`config.mk`:
```
export PLATFORM = ihp-sg13g2
export DESIGN_NAME = seg7_readback
export DESIGN_NICKNAME = d
export VERILOG_FILES = /design/src/rtl/seg7_pkg.sv /design/src/rtl/seg7_to_hex.sv /design/src/rtl/seg7_readback.sv
export SDC_FILE = /design/constraint.sdc
export NUM_CORES = 1
export LEC_CHECK = 0
export ABC_AREA = 1
export BUFFER_PORTS_ARGS = -buffer_cell sg13g2_buf_2
export CORE_ASPECT_RATIO = 0.9
export CORE_UTILIZATION = 53
export DETAILED_ROUTE_END_ITERATION = 8
export PLACE_DENSITY = 0.73
export RECOVER_POWER = 100
export SLEW_MARGIN = 0
export SYNTH_ARGS = -nofsm -noshare
export SYNTH_HDL_FRONTEND = slang
export SYNTH_SLANG_ARGS = --single-unit
```
`constraint.sdc`:
```
create_clock -name clock -period 2.3 [get_ports clock]
set_input_delay 0.115 -clock clock [delete_from_list [all_inputs] [get_ports clock]]
set_output_delay 0.115 -clock clock [all_outputs]
set_load 0.02 [all_outputs]
```
`src/rtl/seg7_pkg.sv`:
```
// Shared definitions for the seven-segment readback block: the segment code
// type, the sixteen legal digit codes plus the blank code, and the state
// enumeration of the capture state machine.
// Segment codes are active-low, bit[6:0] = segments a..g, 0 = lit.
package seg7_pkg;

  typedef logic [6:0] seg_code_t;

  localparam seg_code_t SEG_0     = 7'b0000001;
  localparam seg_code_t SEG_1     = 7'b1001111;
  localparam seg_code_t SEG_2     = 7'b0010010;
  localparam seg_code_t SEG_3     = 7'b0000110;
  localparam seg_code_t SEG_4     = 7'b1001100;
  localparam seg_code_t SEG_5     = 7'b0100100;
  localparam seg_code_t SEG_6     = 7'b0100000;
  localparam seg_code_t SEG_7     = 7'b0001111;
  localparam seg_code_t SEG_8     = 7'b0000000;
  localparam seg_code_t SEG_9     = 7'b0001100;
  localparam seg_code_t SEG_A     = 7'b0001000;
  localparam seg_code_t SEG_B     = 7'b1100000;
  localparam seg_code_t SEG_C     = 7'b0110001;
  localparam seg_code_t SEG_D     = 7'b1000010;
  localparam seg_code_t SEG_E     = 7'b0110000;
  localparam seg_code_t SEG_F     = 7'b0111000;
  localparam seg_code_t SEG_BLANK = 7'b1111111;

  typedef enum logic {
    COLLECT = 1'b0,
    HOLD    = 1'b1
  } state_t;

endpackage

```
`src/rtl/seg7_to_hex.sv`:
```
// Combinational decoder from one active-low segment code to a hex nibble.
// Ports:
//   code   - 7-bit segment code (bit6 = a ... bit0 = g, 0 = lit)
//   nibble - decoded value 0..F (0 when the code is not a digit)
//   legal  - 1 when the code is one of the sixteen digit shapes
// The blank code and every other pattern report legal = 0.
module seg7_to_hex
  import seg7_pkg::*;
(
  input  seg_code_t   code,
  output logic [3:0]  nibble,
  output logic        legal
);

  // Table lookup; anything outside the digit table is illegal.
  always_comb begin
    nibble = 4'h0;
    legal  = 1'b1;
    case (code)
      SEG_0:   nibble = 4'h0;
      SEG_1:   nibble = 4'h1;
      SEG_2:   nibble = 4'h2;
      SEG_3:   nibble = 4'h3;
      SEG_4:   nibble = 4'h4;
      SEG_5:   nibble = 4'h5;
      SEG_6:   nibble = 4'h6;
      SEG_7:   nibble = 4'h7;
      SEG_8:   nibble = 4'h8;
      SEG_9:   nibble = 4'h9;
      SEG_A:   nibble = 4'hA;
      SEG_B:   nibble = 4'hB;
      SEG_C:   nibble = 4'hC;
      SEG_D:   nibble = 4'hD;
      SEG_E:   nibble = 4'hE;
      SEG_F:   nibble = 4'hF;
      default: legal  = 1'b0;
    endcase
  end

endmodule

```
`src/rtl/seg7_readback.sv`:
```
// Reads six seven-segment digit codes back into binary values. A reading is
// confirmed after STABLE_COUNT consecutive identical legal samples and is
// then presented on a valid/ready output.
// Ports:
//   clock, reset        - rising-edge clock, asynchronous active-high reset
//   sample_en           - the HEX inputs are sampled on this cycle
//   HEX5..HEX0          - active-low codes; HEX5:HEX4 byte, HEX3..HEX0 halfword
//   out_ready           - consumer accepts the reading with out_valid
//   out_valid           - a confirmed reading is held on pc_byte / wd_half
//   pc_byte, wd_half    - decoded readings
//   err, err_digit      - sticky: an illegal/blank code was sampled (per digit)
//   overrun             - sticky: a confirmation was dropped while holding
//   clr_flags           - synchronous clear of err, err_digit and overrun
module seg7_readback
  import seg7_pkg::*;
#(
  parameter int STABLE_COUNT = 3,
  parameter bit CHANGE_ONLY  = 1'b1
) (
  input  logic        clock,
  input  logic        reset,
  input  logic        sample_en,
  input  logic [6:0]  HEX5,
  input  logic [6:0]  HEX4,
  input  logic [6:0]  HEX3,
  input  logic [6:0]  HEX2,
  input  logic [6:0]  HEX1,
  input  logic [6:0]  HEX0,
  input  logic        out_ready,
  input  logic        clr_flags,
  output logic        out_valid,
  output logic [7:0]  pc_byte,
  output logic [15:0] wd_half,
  output logic        err,
  output logic [5:0]  err_digit,
  output logic        overrun
);

  localparam logic [3:0] STABLE_C = STABLE_COUNT[3:0];

  seg_code_t   code_s [6];
  logic [3:0]  nib_s  [6];
  logic [5:0]  legal_s;
  logic [41:0] vec_s;
  logic [23:0] value_s;
  logic        sample_ok_s;
  logic        sample_bad_s;
  logic        same_s;
  logic [3:0]  cnt_next_s;
  logic        confirm_s;
  logic        fresh_s;
  logic        overrun_ev_s;

  logic [41:0] prev_r;
  logic        prev_valid_r;
  logic [3:0]  stab_cnt_r;
  logic [23:0] last_r;
  logic        last_valid_r;
  state_t      state_r;
  logic        out_valid_r;
  logic [7:0]  pc_byte_r;
  logic [15:0] wd_half_r;
  logic        err_r;
  logic [5:0]  err_digit_r;
  logic        overrun_r;

  // Index i of code_s / nib_s / legal_s corresponds to HEXi.
  assign code_s[5] = HEX5;
  assign code_s[4] = HEX4;
  assign code_s[3] = HEX3;
  assign code_s[2] = HEX2;
  assign code_s[1] = HEX1;
  assign code_s[0] = HEX0;

  for (genvar g = 0; g < 6; g++) begin : g_dec
    seg7_to_hex u_dec (
      .code   (code_s[g]),
      .nibble (nib_s[g]),
      .legal  (legal_s[g])
    );
  end

  assign vec_s   = {HEX5, HEX4, HEX3, HEX2, HEX1, HEX0};
  assign value_s = {nib_s[5], nib_s[4], nib_s[3], nib_s[2], nib_s[1], nib_s[0]};

  assign sample_ok_s  = sample_en && (&legal_s);
  assign sample_bad_s = sample_en && !(&legal_s);
  assign same_s       = prev_valid_r && (vec_s == prev_r);

  // Next stability count for a legal sample, saturating at STABLE_COUNT.
  always_comb begin
    if (!same_s) begin
      cnt_next_s = 4'd1;
    end else if (stab_cnt_r == STABLE_C) begin
      cnt_next_s = STABLE_C;
    end else begin
      cnt_next_s = stab_cnt_r + 4'd1;
    end
  end

  // Only the sample that first reaches the threshold confirms; samples that
  // merely stay saturated do not.
  assign confirm_s    = sample_ok_s && (cnt_next_s == STABLE_C) &&
                        !(same_s && (stab_cnt_r == STABLE_C));
  assign fresh_s      = confirm_s &&
                        (!CHANGE_ONLY || !last_valid_r || (value_s != last_r));
  assign overrun_ev_s = fresh_s && (state_r == HOLD) && !out_ready;

  // Stability tracker: last sampled vector and its run length.
  always_ff @(posedge clock or posedge reset) begin
    if (reset) begin
      prev_r       <= 42'd0;
      prev_valid_r <= 1'b0;
      stab_cnt_r   <= 4'd0;
    end else if (sample_ok_s) begin
      if (!same_s) begin
        prev_r <= vec_s;
      end else begin
        prev_r <= prev_r;
      end
      prev_valid_r <= 1'b1;
      stab_cnt_r   <= cnt_next_s;
    end else if (sample_bad_s) begin
      prev_valid_r <= 1'b0;
      stab_cnt_r   <= 4'd0;
    end else begin
      prev_valid_r <= prev_valid_r;
      stab_cnt_r   <= stab_cnt_r;
    end
  end

  // Capture state machine with registered outputs and last-emitted value.
  always_ff @(posedge clock or posedge reset) begin
    if (reset) begin
      state_r      <= COLLECT;
      out_valid_r  <= 1'b0;
      pc_byte_r    <= 8'd0;
      wd_half_r    <= 16'd0;
      last_r       <= 24'd0;
      last_valid_r <= 1'b0;
    end else begin
      case (state_r)
        COLLECT: begin
          if (fresh_s) begin
            pc_byte_r    <= value_s[23:16];
            wd_half_r    <= value_s[15:0];
            last_r       <= value_s;
            last_valid_r <= 1'b1;
            out_valid_r  <= 1'b1;
            state_r      <= HOLD;
          end else begin
            state_r <= COLLECT;
          end
        end
        HOLD: begin
          if (out_ready && fresh_s) begin
            // Handshake and a new capture on the same edge: stay valid.
            pc_byte_r    <= value_s[23:16];
            wd_half_r    <= value_s[15:0];
            last_r       <= value_s;
            last_valid_r <= 1'b1;
            out_valid_r  <= 1'b1;
            state_r      <= HOLD;
          end else if (out_ready) begin
            out_valid_r <= 1'b0;
            state_r     <= COLLECT;
          end else begin
            // Held value stays; a fresh confirmation here is dropped.
            state_r <= HOLD;
          end
        end
        default: begin
          out_valid_r <= 1'b0;
          state_r     <= COLLECT;
        end
      endcase
    end
  end

  // Sticky flags; a new event on the clearing edge still sets its flag.
  always_ff @(posedge clock or posedge reset) begin
    if (reset) begin
      err_r       <= 1'b0;
      err_digit_r <= 6'd0;
      overrun_r   <= 1'b0;
    end else begin
      err_r       <= (err_r && !clr_flags) || sample_bad_s;
      err_digit_r <= (clr_flags ? 6'd0 : err_digit_r) |
                     ({6{sample_bad_s}} & ~legal_s);
      overrun_r   <= (overrun_r && !clr_flags) || overrun_ev_s;
    end
  end

  assign out_valid = out_valid_r;
  assign pc_byte   = pc_byte_r;
  assign wd_half   = wd_half_r;
  assign err       = err_r;
  assign err_digit = err_digit_r;
  assign overrun   = overrun_r;

endmodule

```
==> results.md <==
* Num tapcells at 0
* GR Overflow Total at 0
* Worst-skew pair later-pin latency at around 0.30 ns
* Total Power at about 3.8 mW
* Final Max Tran Viols at 0
* Die area at about 0.037 mm2
* Most common library cells after synthesis: 287 x nand2_1, 164 x nor2_1, 114 x inv_1
* DRC errors left at 0
* TNS Setup at 0 ns
* Slowest CP cell: dfrbpq_1
* Vias per cell at approximately 6
* Post-synth top flop: dfrbpq_1
* Synth unique cells at 31
* Core area at about 0.024 mm2
* Drt first pass iters at 5
* Post-layout minimum cycle time at a little over 2 ns
* Post-Route Skew at 0.00738 ns
* Root Driver: buf_8
* Fill count at 1504
* Routed wire length at 29000 um
* Largest net degree at the start of global routing at 17
* Cell taking the most area after synthesis: dfrbpq_1
* Vert. Die Dim at approximately 180 um
* Max-fanout violation count at 1
* WS Path Type: flip-flop to flip-flop
* Worst Path Arrival at 2.22 ns
* Tcrit/Tclk final at 0.888
* GPL Wtd Cong at roughly 0.53
* Max-Cap Viols at 0
* HPWL after DPL at 24200 um
* Worst Setup Start Kind: flip-flop
* Reg clk slew, reported paths at 0.03 ns
* Crit-path leading delay family: simple AND/OR/NAND/NOR gates
* Via Count at ~7300
* Final hold slack at 0.0455 ns
* CTS resizes at 0
* Post-Layout Inst Area at around 0.014 mm2
* Htree depth at 4
* Power Density at roughly 270 mW/mm2
* Antenna violations before repair at 0
* Antenna cells at 0
* Synthesized instance count at roughly 1100
* CTS Sinks at 82
* Max Fclk at 490 MHz
* Synth-to-layout area growth at 6.75%
* Yosys warning count at 1
* Starting DRC count in detailed routing at around 500
* Crit path cell chain: nand2b_1, nand2_1, nor2_1, nand3_1, nor3_2, nand4_1, nor2_1, nor2b_1, buf_1, buf_1, buf_1, nand4_1, nand2_2
* Post-placement cell count at 1203
* Min-Delay Path Class: input pin to flip-flop
* Fraction of layout cells with a size suffix above 1 at 0.141
* Max incr delay on CP at roughly 0.19 ns
* Leak at a little under 700 nW
* CTS Buffer Depth at 2
* Outcome: finished with violations
* Post-synthesis register bit count at 82
* Initial core utilization at 0.540
* Metal2 WL at 14400 um
* CTS tree: done
* Total global-route track usage at 0.107
* CTS buffer count at 17
* Die Width at approximately 200 um
* Post CTS Setup Buffer Count at 0
* Final setup vio count at 0
* Mapped Area at about 0.013 mm2
* Failing checks: max-fanout violations
* First-pass GRT wire length at between 40000 and 50000 um
* Post-Syn Nets at between 1000 and 1500
* WP buf/inv at 3
* CP most frequent cell: buf_1
* Non-filler cells, final at 1237
* Vias in the first global route at 7175
* Routed length on Metal3 at 13100 um
* DR WL Metal4 at about 1500 um
* Setup repair after global routing missed its margin: false
* Row cnt at 39
* Post-detailed-route count of antenna-violating nets at 0
* Sequential fraction of the synthesis area at 0.304
* Drt wl/cell at between 20 and 25 um
* Top Ports at 80
* Syn_area_per_cell at about 12 um2
* Placed Area at 0.0134 mm2
* VDD IR max at between 6000 and 7000 uV
* Multi-input gate area at 0.00741 mm2
* Reg area at 0.00402 mm2
* Worst-margin pin slew at 0.376 ns
* Max transition margin at 0.850
* PortBufs at 79
* Yosys top cell area share at 0.304
* Worst Setup End Kind: flip-flop
* WP data required at 2.48 ns
* Most instantiated library cell after synthesis: nand2_1
* Fin nets at 1272
* Top post-synthesis cells by area: dfrbpq_1 30%, nand2_1 16%, nor2_1 9.0%, o21ai_1 5.6%, nand2_2 5.3%
* Hold_buf cts at 3
* Max FO, Critical Path at 8
* Fin. Hold Viols at 0
[cells in the final DEF, fill, tap and decap left out, types with 15 or more instances in the layout]
| cell type | n |
|---|---|
| nand2_1 | 301 |
| nor3_1 | 30 |
| nor2b_1 | 25 |
| buf_2 | 45 |
| buf_1 | 80 |
| nand2b_1 | 21 |
| nor2_2 | 24 |
| dfrbpq_1 | 82 |
| o21ai_1 | 82 |
| a21oi_1 | 15 |
| inv_2 | 15 |
| nor2_1 | 167 |
| nand3_1 | 51 |
| nand2_2 | 50 |
| buf_16 | 16 |
| nand4_1 | 33 |
| xor2_1 | 18 |
| inv_1 | 130 |
[final timing paths]
check	startpoint	end	slack [ns]	cells past startpoint
worst max-delay path	prev_r[33]$_DFFE_PP0P_	last_r[12]$_DFFE_PP0P_	0.26	13
worst min-delay path	HEX3[1]	prev_r[22]$_DFFE_PP0P_	0.05	3
worst max register to register	prev_r[33]$_DFFE_PP0P_	last_r[12]$_DFFE_PP0P_	0.26	13
worst min register to register	err_digit[0]$_DFF_PP0_	err_digit[0]$_DFF_PP0_	0.29	2
max in group asynchronous	reset	prev_r[19]$_DFFE_PP0P_	1.43	5
min in group asynchronous	reset	last_r[9]$_DFFE_PP0P_	0.22	2
[where the power goes]
part | switching [mW] | internal (mW) | total (mW)
combinational | 0.243 | 0.108 | 0.351
clock | 0.494 | 1.06 | 1.55
sequential | 0.00333 | 1.93 | 1.94
total | 0.740 | 3.10 | 3.84
[through the flow]
| step | util | worst slack, ns |
|---|---|---|
| 3_3_place_gp | 0.547 | 0.273 |
| 6_report | 0.577 | 0.259 |
| 4_1_cts | 0.583 | 0.349 |
| 3_5_place_dp | 0.547 | 0.249 |
| 2_1_floorplan | - | 0.556 |
| 5_1_grt | 0.577 | 0.0701 |
[worst register-to-register path, delay by kind of cell, from the launching register on]
| kind | cells | stage delay [ns] |
|---|---|---|
| and+or+nand+nor | 10 | 1.22 |
| buffers and inverters | 3 | 0.52 |
| DFF | 1 | 0.19 |
[area by class of cell]
cell class,instances,area share
clock buffers,17,0.0531
clock inverters,14,0.00540
inverters,137,0.0570
multi-input cells,858,0.525
flip-flops and latches,82,0.284
repair buffers,129,0.0752
[cells by family after synthesis]
kind of cell	synth area share
AND/OR/NAND/NOR	0.464
buffers and inverters	0.131
AO/OA/AOI/OAI	0.0720
flip-flops	0.304
XOR/XNOR	0.0296
[flip-flops by register name (all words and copies together), names as in the netlist]
signal and cells:
stab_cnt_r 4, last_valid_r 1, out_valid 1, prev_r 42
err_digit 6, err 1, state_r 1, last_r 24
overrun 1, prev_valid_r 1
[per-layer routing]
| metal | track usage | vias up | part of all wire |
|---|---|---|---|
| Metal1 | - | 3785 | - |
| Metal2 | 0.261 | 3286 | 0.49 |
| Metal3 | 0.173 | 216 | 0.45 |
| Metal4 | 0.00370 | 8 | 0.052 |
| Metal5 | 0 | - | 0.0032 |
No activity file was read; power rests on OpenSTA's default activity.
